`src/rtl/inst_loader.sv`:
```
// Boot-time program loader: receives a length-prefixed byte stream and writes big-endian
// 32-bit words into instruction memory, holding the CPU in reset until the image is complete.
module inst_loader #(
  parameter logic [31:0] BASE_ADDR = 32'h0000_0000,
  parameter int unsigned DEPTH     = 64
) (
  input  logic        Clk,
  input  logic        Clrn,
  input  logic        Start,
  input  logic [7:0]  RxData,
  input  logic        RxValid,
  output logic        RxReady,
  output logic        MemWe,
  output logic [31:0] MemAddr,
  output logic [31:0] MemData,
  output logic        CpuClrn,
  output logic        Busy,
  output logic        Err,
  output logic [15:0] WordCnt
);

  localparam logic [15:0] DEPTH_W = 16'(DEPTH);

  typedef enum logic [2:0] {
    IDLE, LEN_HI, LEN_LO, DATA, WRITE, DONE, ERR
  } state_t;

  state_t      state;
  logic [15:0] n;
  logic [1:0]  idx;
  logic [23:0] word;

  logic        xfer;
  logic [15:0] len_next;
  logic [15:0] cnt_next;

  always_comb begin
    xfer     = RxValid && RxReady;
    len_next = {n[15:8], RxData};
    cnt_next = WordCnt + 16'd1;
  end

  always_ff @(posedge Clk or negedge Clrn) begin
    if (!Clrn) begin
      state   <= IDLE;
      RxReady <= 1'b0;
      MemWe   <= 1'b0;
      MemAddr <= BASE_ADDR;
      MemData <= '0;
      CpuClrn <= 1'b0;
      Busy    <= 1'b0;
      Err     <= 1'b0;
      WordCnt <= '0;
      n       <= '0;
      idx     <= '0;
      word    <= '0;
    end else begin
      case (state)
        IDLE, ERR: begin
          if (Start) begin
            state   <= LEN_HI;
            RxReady <= 1'b1;
            Busy    <= 1'b1;
            CpuClrn <= 1'b0;
            Err     <= 1'b0;
          end
        end
        LEN_HI: begin
          if (xfer) begin
            n[15:8] <= RxData;
            state   <= LEN_LO;
          end
        end
        LEN_LO: begin
          if (xfer) begin
            n <= len_next;
            if (len_next == '0) begin
              state   <= DONE;
              RxReady <= 1'b0;
            end else if (len_next > DEPTH_W) begin
              state   <= ERR;
              RxReady <= 1'b0;
              Busy    <= 1'b0;
              Err     <= 1'b1;
            end else begin
              state   <= DATA;
              idx     <= '0;
              WordCnt <= '0;
            end
          end
        end
        DATA: begin
          if (xfer) begin
            word <= {word[15:0], RxData};
            idx  <= idx + 2'd1;
            if (idx == 2'd3) begin
              state   <= WRITE;
              RxReady <= 1'b0;
              MemWe   <= 1'b1;
              MemData <= {word, RxData};
              MemAddr <= BASE_ADDR + {14'd0, WordCnt, 2'b00};
            end
          end
        end
        WRITE: begin
          MemWe   <= 1'b0;
          WordCnt <= cnt_next;
          if (cnt_next == n) begin
            state <= DONE;
          end else begin
            state   <= DATA;
            RxReady <= 1'b1;
          end
        end
        DONE: begin
          // Busy/CpuClrn settle one cycle after entry, so CpuClrn rises two edges after the last write byte.
          if (Start && !Busy) begin
            state   <= LEN_HI;
            RxReady <= 1'b1;
            Busy    <= 1'b1;
            CpuClrn <= 1'b0;
            Err     <= 1'b0;
            WordCnt <= '0;
          end else begin
            Busy    <= 1'b0;
            CpuClrn <= 1'b1;
          end
        end
        default: state <= IDLE;
      endcase
    end
  end

endmodule
```
`config.mk`:
```
export PLATFORM = asap7
export DESIGN_NAME = inst_loader
export DESIGN_NICKNAME = d
export VERILOG_FILES = /design/src/rtl/inst_loader.sv
export SDC_FILE = /design/constraint.sdc
export NUM_CORES = 1
export LEC_CHECK = 0
export ABC_AREA = 1
export BUFFER_PORTS_ARGS = -buffer_cell BUFx4_ASAP7_75t_R
export CORE_MARGIN = 0.5
export CORE_UTILIZATION = 53
export CORNER = BC
export DETAILED_ROUTE_END_ITERATION = 10
export PLACE_DENSITY = 0.78
export SLEW_MARGIN = 20
export SYNTH_ARGS = -nofsm -noshare
export SYNTH_HDL_FRONTEND = slang
export SYNTH_SLANG_ARGS = --single-unit
```
`constraint.sdc`:
```
# times in ps, capacitances in fF
create_clock -name Clk -period 240 [get_ports Clk]
set_clock_uncertainty 10 [all_clocks]
set_input_delay 48 -clock Clk [delete_from_list [all_inputs] [get_ports Clk]]
set_output_delay 48 -clock Clk [all_outputs]
set_load 2 [all_outputs]
```
==> results of run 1 <==
## timing repair
action                                 CTS  global route
endpoints found under the hold margin   34             0
gates resized for setup                  2            12
setup endpoints to repair                4             8
pin swaps                               11             8
setup buffers                            9             8
hold buffers                             8             0
## worst paths after layout
check | to | slack, ps | depth (start not counted)
min in group asynchronous | n[13]$_DFFE_PN0P_ | 6 | 2
max reg2reg | RxReady$_DFFE_PN0P_ | -19 | 12
max | RxReady$_DFFE_PN0P_ | -19 | 12
min reg2reg | word[21]$_DFFE_PN0P_ | 32 | 1
min | CpuClrn$_DFFE_PN0P_ | 3 | 3
max in group asynchronous | word[7]$_DFFE_PN0P_ | 136 | 3
## registers in the layout (all words and copies together) (netlist names), 2 cells and up
name	cells
idx	2
state	3
WordCnt	16
MemData	32
word	24
MemAddr	16
n	16
## layer usage
layer | up-vias | part of all wire | track usage
M1 | 2645 | - | -
M2 | 3687 | 0.39 | 0.277
M3 | 392 | 0.48 | 0.209
M4 | 65 | 0.10 | 0.0275
M5 | 0 | 0.026 | 0.0306
M6 | 0 | 0 | 0
M7 | - | 0 | 0
## area by class of cell
| cell class | count | area [um^2] |
|---|---|---|
| fill | 885 | 52.3 |
| sequential | 114 | 43.2 |
| multi-input combinational | 406 | 42.4 |
| timing repair buffer | 197 | 18.7 |
| inverter | 141 | 6.37 |
| tie | 130 | 5.69 |
| clock buffer | 21 | 3.92 |
| tap | 98 | 2.86 |
| clock inverter | 11 | 0.962 |
## through the flow
step | cells | total power [uW] | hold slack (ps)
after floorplan | 838 | 3230 | 21.1
after global placement | 1061 | 3950 | 32.7
after detailed placement | 1061 | 3970 | 33.2
after CTS | 1110 | 4800 | 2.27
after global routing | 1118 | 5020 | 1.21
final | 1118 | 4860 | 3.04
## critical path, cell delays in order (launching register included)
cell and delay (ps):
DFFASRHQNx1 49, BUFx3 22, XOR2x2 27, XOR2x2 25, NOR2x1 8, NAND2x1 12
OR2x2 16, NOR2x1 8, NAND2x1 15, NOR2x2 14, NAND3x2 18, NAND3x2 10
NAND2x2 8
## synthesized netlist by cell type
cell type,instances,share of area
AND5x1,1,0.0012
OAI21x1,27,0.033
NOR2x1,109,0.10
INVx1,136,0.063
BUFx6f,3,0.0046
XNOR2x1,1,0.0018
NAND2x2,9,0.014
OA22x2,1,0.0015
AOI22x1,1,0.0015
AND2x4,1,0.0015
BUFx2,41,0.031
XNOR2x2,1,0.0017
NAND2x1,50,0.046
XOR2x2,9,0.015
OR2x2,1,0.00092
NOR2x2,7,0.011
BUFx3,2,0.0018
AO21x1,89,0.082
NOR3x1,8,0.013
TIEHIx1,1,0.00046
NAND3x2,3,0.0092
DFFASRHQNx1,114,0.45
INVx2,5,0.0031
AND4x1,2,0.0021
OA211x2,2,0.0025
AOI21x1,23,0.028
AND3x1,24,0.022
OAI22x1,14,0.021
NAND3x1,10,0.017
AND2x2,6,0.0055
TIELOx1,1,0.00046
BUFx4f,1,0.0012
OA21x2,7,0.0075
## where the power goes
part	total [uW]	switching (uW)	internal, uW
clock network	806	329	478
logic	2570	1290	1280
registers	1480	277	1210
total	4860	1900	2960
## logic make-up after synthesis
logic type,Yosys count,synth area share
buf+inv,188,0.105
other cells,2,0.000920
simple gates,231,0.244
flops,114,0.454
compound gates,164,0.178
xor+xnor,11,0.0187
==> impl_results.md, run 1 <==
- Post-synthesis sequential area ratio: 0.454
- Row count: 49
- Min-delay src: Start
- Grt total ovfl: 0
- Number of global-route vias before repair: 6296
- Initial Util: 0.539
- Setup violations, final: 3
- Hold violation count in the final report: 0
- M3 routed wirelength: 854 um
- TritonCTS clock tree: built
- Wire length of the first global-routing pass: 2940 um
- Post-route cell area: 124 um^2
- Most frequent cells in the layout: INVx1, DFFASRHQNx1, TIEHIx1, NOR2x1, BUFx3
- TritonCTS buffer count: 17
- CP required: 276 ps
- LEAKAGE: 0.0710 uW
- Cell variety after synth: 33
- ANT nets after route: 0
- Area grow syn2layout: 30.5%
- RePlAce Congestion: 0.567
- M2 wire length: 685 um
- Cell count after synthesis: 710
- Slew @ Worst Pin: 126 ps
- DRT iter0 DRCs: 135
- Drt first pass iters: 4
- Antenna cells: 0
- Number of vias per cell: 6.07
- Setup CP Type: register to register
- Max clock buf depth: 2
- I/O Buffers: 80
- TNS Setup: -47.8 ps
- Endpoint type of the worst setup path: register
- H-tree levels: 4
- Pins over their slew limit: 0
- Largest net degree at the start of global routing: 57
- Layout cell share with drive strength beyond 1: 0.296
- Status: finished, violations left
- Syn Area/Cell: 0.134 um^2
- Tmin final: 259 ps
- Hpwl dp: 1350 um
- Syn. warnings: 1
- Die width: 14.4 um
- Height of the die: 14.4 um
- Via count: 6789
- Failing checks: setup timing
- Commonest non-fill, non-tap cell in the layout: INVx1
- Mean routed wirelength per cell: 1.58 um
- Worst-Skew Late Latency: 61 ps
- Crit path launch type: register
- Area of the mapped netlist: 95.1 um^2
- Worst slack at placement: -16.2 ps
- Die area: 207 um^2
- Fin util: 0.704
- Reg-to-reg startpoint: WordCnt[1]$_DFFE_PN0P_
- Max VDD drop: 8.71 mV
- Worst Hold Class: primary input to register
- Placed inst area: 117 um^2
- DRT Wirelength: 1770 um
- Maximum clock rate: 3.86 GHz
- Post-layout net count: 1019
- Part of the cycle the worst path needs: 1.08
- Clk sinks: 114
- Max-cap violations: 0
- GRT Util Overall: 0.110
- Flop and latch count out of synthesis: 114
- DR WL M4: 181 um
- Clk pin slew, worst setup/hold paths: 11 ps
- Pwr Density: 39200 mW/mm^2
- Fin worst setup slack: -18.8 ps
- Slew headroom: 0.608
- Core area: 176 um^2
- Residual DRC: 0
- IO Count: 97
- CTS root buffer: BUFx4
- Critical path arrival: 295 ps
- Unrepaired setup endpoints after global routing: yes
- Largest fanout on the critical path: 4
- Crit path launch: WordCnt[1]$_DFFE_PN0P_
Power figures use the tool's default switching activity.
==> inputs of run 2 (changes only) <==
--- a/config.mk
+++ b/config.mk
@@ -11,6 +11,7 @@
 export CORE_UTILIZATION = 53
 export CORNER = BC
 export DETAILED_ROUTE_END_ITERATION = 10
+export MAX_ROUTING_LAYER = M5
 export PLACE_DENSITY = 0.78
 export SLEW_MARGIN = 20
 export SYNTH_ARGS = -nofsm -noshare
==> impl_results.md, run 2 (same netlist as run 1, synthesis figures left out) <==
- M3 routed wirelength: 894 um (was 854 um)
- Height of the die: 14.4 um (unchanged)
- Hold Worst Slack: -0.669 ps (was 3.04 ps)
- Number of global-route vias before repair: 6232 (was 6296)
- IO Count: 97 (unchanged)
- Grt total ovfl: 0 (unchanged)
- Tmin final: 259 ps (about the same)
- TritonCTS buffer count: 17 (unchanged)
- CTS root buffer: BUFx4 (unchanged)
- Crit path launch type: register (unchanged)
- Hold violation count in the final report: 4 (was 0)
- CP max stage delay: 55 ps (was 49 ps)
- Clk sinks: 114 (unchanged)
- Slew headroom: 0.584 (was 0.608)
- Post-layout net count: 1012 (was 1019)
- Layout cell share with drive strength beyond 1: 0.288 (was 0.296)
- Failing checks: hold timing, setup timing (was setup timing)
- Largest fanout on the critical path: 7 (was 4)
- Wire length of the first global-routing pass: 2950 um (was 2940 um)
- Cell mode on critical path: NAND2x2
- Critical path arrival: 295 ps (about the same)
- I/O Buffers: 80 (unchanged)
- Total power: 4870 uW (was 4860 uW)
- Most frequent cells in the layout: INVx1, DFFASRHQNx1, TIEHIx1, NOR2x1, BUFx3 (unchanged)
- Die width: 14.4 um (unchanged)
- Part of the cycle the worst path needs: 1.08 (about the same)
- Fin util: 0.700 (was 0.704)
- Worst-Skew Late Latency: 62 ps (was 61 ps)
- Largest regs: MemData (32), word (24) (unchanged)
- Unrepaired setup endpoints after global routing: yes (unchanged)
- LEAKAGE: 0.0701 uW (was 0.0710 uW)
- Number of vias per cell: 6.01 (was 6.07)
- Pins over their slew limit: 0 (unchanged)
- Clk pin slew, worst setup/hold paths: 11 ps (about the same)
- Die area: 207 um^2 (unchanged)
- CP cell instances: NOR2x2, NAND2x2, NOR2x2, NAND3x2, NOR2x1, OAI21x1, NAND2x2, NAND2x2, NOR2x2, NAND3x2, NAND3x2, NAND2x2 (was BUFx3, XOR2x2, XOR2x2, NOR2x1, NAND2x1, OR2x2, NOR2x1, NAND2x1, NOR2x2, NAND3x2, NAND3x2, NAND2x2)
- CP required: 276 ps (about the same)
- DR WL M4: 174 um (was 181 um)
- Max reg flops: 32 (unchanged)
- Setup CP Type: register to register (unchanged)
- Via count: 6666 (was 6789)
- DRT iter0 DRCs: 107 (was 135)
- Drt first pass iters: 4 (unchanged)
- CP top delay family: simple AND/OR/NAND/NOR gates (unchanged)
- Hpwl dp: 1400 um (was 1350 um)
- Slowest CP cell: DFFASRHQNx1 (unchanged)
- M2 wire length: 683 um (was 685 um)
- Residual DRC: 0 (unchanged)
- Core area: 176 um^2 (unchanged)
- TritonCTS clock tree: built (unchanged)
- ANT nets after route: 0 (unchanged)
- Largest net degree at the start of global routing: 52 (was 57)
- Antenna cells: 0 (unchanged)
- Endpoint type of the worst setup path: register (unchanged)
- Pwr Density: 39400 mW/mm^2 (was 39200 mW/mm^2)
- Biggest register: MemData (unchanged)
- Placed cells: 1063 (was 1061)
- Max clock buf depth: 2 (unchanged)
- Setup violations, final: 3 (unchanged)
- Maximum clock rate: 3.86 GHz (about the same)
- WP buf/inv: 0 (was 1)
- Post-route cell area: 123 um^2 (was 124 um^2)
- H-tree levels: 4 (unchanged)
- Row count: 49 (unchanged)
- Placed inst area: 117 um^2 (about the same)
- Final cell count without fillers: 1110 (was 1118)
- Area grow syn2layout: 29.8% (was 30.5%)
- Fin worst setup slack: -18.8 ps (about the same)
- Commonest non-fill, non-tap cell in the layout: INVx1 (unchanged)
- Status: finished, violations left (unchanged)
- Slew @ Worst Pin: 133 ps (was 126 ps)
- Max VDD drop: 9.72 mV (was 8.71 mV)
- Max-cap violations: 0 (unchanged)
- Mean routed wirelength per cell: 1.62 um (was 1.58 um)
- Worst Hold Class: primary input to async pin (was primary input to register)
- RePlAce Congestion: 0.610 (was 0.567)
- Fillers: 915 (was 885)
- GRT Util Overall: 0.144 (was 0.110)
- Initial Util: 0.539 (unchanged)
- DRT Wirelength: 1800 um (was 1770 um)
## run 2: cell type report
cell class              count  area (um^2)  area share
clock buffers              21         4.18      0.0339
clock inverters            10        0.889     0.00720
inverters                 141         6.40      0.0518
multi-input cells         406         42.2       0.342
flip-flops and latches    114         43.2       0.350
well taps                  98         2.86      0.0231
tie cells                 130         5.69      0.0461
repair buffers            190         18.1       0.146
## run 2: report_power, final
part / leakage [uW] / internal (uW) / switching, uW / total, uW
registers: 0.0132 / 1210 / 279 / 1490
clock network: 0.00464 / 511 / 324 / 836
logic: 0.0522 / 1270 / 1280 / 2540
total: 0.0701 / 2980 / 1880 / 4870
## run 2: metal layers
layer	vias to the layer above	track usage	share of wire
M7	-	-	0
M3	375	0.221	0.50
M6	0	-	0
M5	0	0.0318	0.026
M4	61	0.0273	0.097
M1	2631	-	-
M2	3599	0.265	0.38
## run 2: path summary, 6_finish.rpt
check / startpoint / end / slack (ps) / depth (start not counted)
worst max-delay path: WordCnt[3]$_DFFE_PN0P_ / RxReady$_DFFE_PN0P_ / -19 / 12
worst min-delay path: Clrn / n[15]$_DFFE_PN0P_ / -0.7 / 2
worst max register to register: WordCnt[3]$_DFFE_PN0P_ / RxReady$_DFFE_PN0P_ / -19 / 12
worst min register to register: word[14]$_DFFE_PN0P_ / word[22]$_DFFE_PN0P_ / 32 / 1
max in group asynchronous: Clrn / MemData[21]$_DFFE_PN0P_ / 132 / 3
min in group Clk: Start / CpuClrn$_DFFE_PN0P_ / 2 / 3
## run 2: timing repair
action | 4_1_cts | 5_1_grt
gates resized for setup | 1 | 11
hold buffers | 8 | 0
setup endpoints to repair | 5 | 17
hold endpoints to repair | 32 | 0
pin swaps | 4 | 10
setup buffers | 5 | 3
## run 2: through the flow
step	TNS (ps)	setup WS (ps)	hold WS [ps]
floorplan	-26.6	-15.5	21.1
global placement	-32.2	-12.8	32.8
detailed placement	-39.2	-14.8	33.2
CTS	-43.0	-17.9	1.25
global route	-76.1	-30.0	0.281
finish	-46.3	-18.8	-0.669
==> inputs of run 3 (changes only) <==
--- a/config.mk
+++ b/config.mk
@@ -8,11 +8,11 @@
 export ABC_AREA = 1
 export BUFFER_PORTS_ARGS = -buffer_cell BUFx4_ASAP7_75t_R
 export CORE_MARGIN = 0.5
-export CORE_UTILIZATION = 53
+export CORE_UTILIZATION = 54
 export CORNER = BC
 export DETAILED_ROUTE_END_ITERATION = 10
 export MAX_ROUTING_LAYER = M5
-export PLACE_DENSITY = 0.78
+export PLACE_DENSITY = 0.88
 export SLEW_MARGIN = 20
 export SYNTH_ARGS = -nofsm -noshare
 export SYNTH_HDL_FRONTEND = slang
==> constraint.sdc (replaced) <==
# times in ps, capacitances in fF
create_clock -name Clk -period 270 [get_ports Clk]
set_clock_uncertainty 10 [all_clocks]
set_input_delay 54 -clock Clk [delete_from_list [all_inputs] [get_ports Clk]]
set_output_delay 54 -clock Clk [all_outputs]
set_load 2 [all_outputs]
==> impl_results.md, run 3 (same netlist as run 1, synthesis figures left out) <==
- Hold violation count in the final report: 0 (was 4)
- Number of global-route vias before repair: 6022 (was 6232)
- Mean routed wirelength per cell: 1.69 um (was 1.62 um)
- TritonCTS clock tree: built (unchanged)
- Clk pin slew, worst setup/hold paths: 11 ps (about the same)
- Residual DRC: 0 (unchanged)
- CP cell instances: INVx2, NAND2x2, NOR2x2, NAND3x2, NOR2x1, OAI21x1, NAND2x2, NAND2x2, NOR2x2, NAND3x2, NAND3x2, NAND2x2 (was NOR2x2, NAND2x2, NOR2x2, NAND3x2, NOR2x1, OAI21x1, NAND2x2, NAND2x2, NOR2x2, NAND3x2, NAND3x2, NAND2x2)
- Maximum clock rate: 3.72 GHz (was 3.86 GHz)
- DRT Wirelength: 1750 um (was 1800 um)
- RePlAce Congestion: 0.592 (was 0.610)
- Core area: 175 um^2 (was 176 um^2)
- Worst Hold Class: primary input to register (was primary input to async pin)
- Largest regs: MemData (32), word (24) (unchanged)
- Fin worst setup slack: 1.38 ps (was -18.8 ps)
- Row count: 49 (unchanged)
- P_int: 2510 uW (was 2980 uW)
- IO Count: 97 (unchanged)
- Reg2reg path depth: 12 (unchanged)
- Layout cell share with drive strength beyond 1: 0.216 (was 0.288)
- Clock Power Share: 0.179 (was 0.172)
- Pwr Density: 35300 mW/mm^2 (was 39400 mW/mm^2)
- CP required: 305 ps (was 276 ps)
- Grt total ovfl: 0 (unchanged)
- Worst slack at placement: 7.28 ps (was -14.8 ps)
- Fillers: 836 (was 915)
- Endpoint of the worst hold path: MemData[6]$_DFFE_PN0P_
- Placed inst area: 111 um^2 (was 117 um^2)
- Grt M3 use: 0.213 (was 0.221)
- GRT Util Overall: 0.142 (was 0.144)
- Register area: 43.2 um^2 (unchanged)
- CTS root buffer: BUFx4 (unchanged)
- Tmin final: 269 ps (was 259 ps)
- Via count: 6572 (was 6666)
- Crit path launch type: register (unchanged)
- Slowest CP cell: DFFASRHQNx1 (unchanged)
- Unrepaired setup endpoints after global routing: yes (unchanged)
- Status: finished, final reports clean (was finished, violations left)
- Max VDD drop: 8.14 mV (was 9.72 mV)
- Grt M4 use: 0.0301 (was 0.0273)
- Largest fanout on the critical path: 7 (unchanged)
- Part of the cycle the worst path needs: 0.995 (was 1.08)
- NetSw: 1610 uW (was 1880 uW)
- Max-cap violations: 0 (unchanged)
- Max reg flops: 32 (unchanged)
- Die width: 14.3 um (was 14.4 um)
- Largest net degree at the start of global routing: 57 (was 52)
- Drt first pass iters: 4 (unchanged)
- ANT nets after route: 0 (unchanged)
- Height of the die: 14.3 um (was 14.4 um)
- Multi-input gate area: 41.9 um^2 (was 42.2 um^2)
- Reg-to-reg startpoint: WordCnt[2]$_DFFE_PN0P_ (was WordCnt[3]$_DFFE_PN0P_)
- Area grow syn2layout: 22.7% (was 29.8%)
- Reg power frac: 0.324 (was 0.305)
- LEAKAGE: 0.0617 uW (was 0.0701 uW)
- Max clock buf depth: 2 (unchanged)
- Sw Ratio: 0.391 (was 0.387)
- DRT iter0 DRCs: 189 (was 107)
- Hpwl dp: 1330 um (was 1400 um)
- Most frequent cells in the layout: INVx1, DFFASRHQNx1, TIEHIx1, NOR2x1, AO21x1 (was INVx1, DFFASRHQNx1, TIEHIx1, NOR2x1, BUFx3)
- Worst-Skew Late Latency: 63 ps (was 62 ps)
- Biggest register: MemData (unchanged)
- Initial Util: 0.543 (was 0.539)
- Number of vias per cell: 6.33 (was 6.01)
- Slew @ Worst Pin: 114 ps (was 133 ps)
- Endpoint type of the worst setup path: register (unchanged)
- CP top delay family: simple AND/OR/NAND/NOR gates (unchanged)
- Wire length of the first global-routing pass: 2890 um (was 2950 um)
- Slew headroom: 0.643 (was 0.584)
- Min-delay src: RxData[6]
- Comb power frac: 0.498 (was 0.523)
- CP max stage delay: 56 ps (was 55 ps)
- Post-layout net count: 941 (was 1012)
- I/O Buffers: 80 (unchanged)
- Placed cells: 1000 (was 1063)
- Hold Crit Depth: 2
- Flop-to-flop setup slack: 1 ps (was -19 ps)
- Final cell count without fillers: 1038 (was 1110)
- GRT busiest layer: M2 (unchanged)
- Cell mode on critical path: NAND2x2 (unchanged)
- Die area: 204 um^2 (was 207 um^2)
- Post-route cell area: 117 um^2 (was 123 um^2)
- Critical path arrival: 304 ps (was 295 ps)
- R2R Path End: RxReady$_DFFE_PN0P_ (unchanged)
- H-tree levels: 4 (unchanged)
- TritonCTS buffer count: 17 (unchanged)
- Antenna cells: 0 (unchanged)
- Pins over their slew limit: 0 (unchanged)
- Routing usage on M2: 0.263 (was 0.265)
- Commonest non-fill, non-tap cell in the layout: INVx1 (unchanged)
- Setup violations, final: 0 (was 3)
- WP buf/inv: 1 (was 0)
- Setup CP Type: register to register (unchanged)
- Clk sinks: 114 (unchanged)
run 3: timing repair:
action | in CTS | in global routing
endpoints found under the setup margin | 0 | 3
setup buffers | 0 | 7
resized for setup | 0 | 1
hold buffers | 0 | 1
hold endpoints to repair | 0 | 8
run 3: per-stage QoR:
step | hold slack (ps) | utilization | power (uW) | setup TNS (ps)
final | 2.46 | 0.667 | 4120 | 0
after global routing | 0.215 | 0.667 | 4260 | -7.68
after floorplan | 27.1 | - | 2870 | 0
after detailed placement | 32.3 | 0.634 | 3380 | 0
after global placement | 32.1 | 0.634 | 3350 | 0
after CTS | 0.145 | 0.662 | 4110 | 0
run 3: cell type report:
| type | count | share of cell area |
|---|---|---|
| clock buffer | 23 | 0.0376 |
| clock inverter | 7 | 0.00487 |
| inverter | 141 | 0.0535 |
| multi-input combinational | 406 | 0.359 |
| sequential | 114 | 0.370 |
| tap | 98 | 0.0245 |
| tie | 130 | 0.0487 |
| timing repair buffer | 119 | 0.101 |
run 3: worst register-to-register path, stage by stage (launching register included):
cell	delay, ps
DFFASRHQNx1	56
INVx2	16
NAND2x2	15
NOR2x2	25
NAND3x2	33
NOR2x1	13
OAI21x1	14
NAND2x2	11
NAND2x2	13
NOR2x2	11
NAND3x2	15
NAND3x2	11
NAND2x2	8
run 3: power groups by stage:
stage	sequential, uW	clock (uW)	combinational [uW]
after CTS	1340	739	2040
after global placement	1340	0	2010
final	1330	736	2050
after floorplan	1300	0	1570
after global routing	1350	762	2140
after detailed placement	1350	0	2030
run 3: layer usage:
layer	up-vias	wire [um]
M6	0	0
M7	-	0
M3	445	883
M5	0	49
M2	3567	642
M4	73	178
M1	2487	-
run 3: worst max-delay path by stage:
stage / startpoint / slack, ps / to / depth (start not counted)
2_1_floorplan: WordCnt[2]$_DFFE_PN0P_ / 14 / RxReady$_DFFE_PN0P_ / 12
3_3_place_gp: WordCnt[3]$_DFFE_PN0P_ / 11 / RxReady$_DFFE_PN0P_ / 12
3_5_place_dp: WordCnt[3]$_DFFE_PN0P_ / 7 / RxReady$_DFFE_PN0P_ / 12
4_1_cts: WordCnt[3]$_DFFE_PN0P_ / 2 / RxReady$_DFFE_PN0P_ / 12
5_1_grt: WordCnt[1]$_DFFE_PN0P_ / -7 / RxReady$_DFFE_PN0P_ / 12
6_report: WordCnt[2]$_DFFE_PN0P_ / 1 / RxReady$_DFFE_PN0P_ / 12
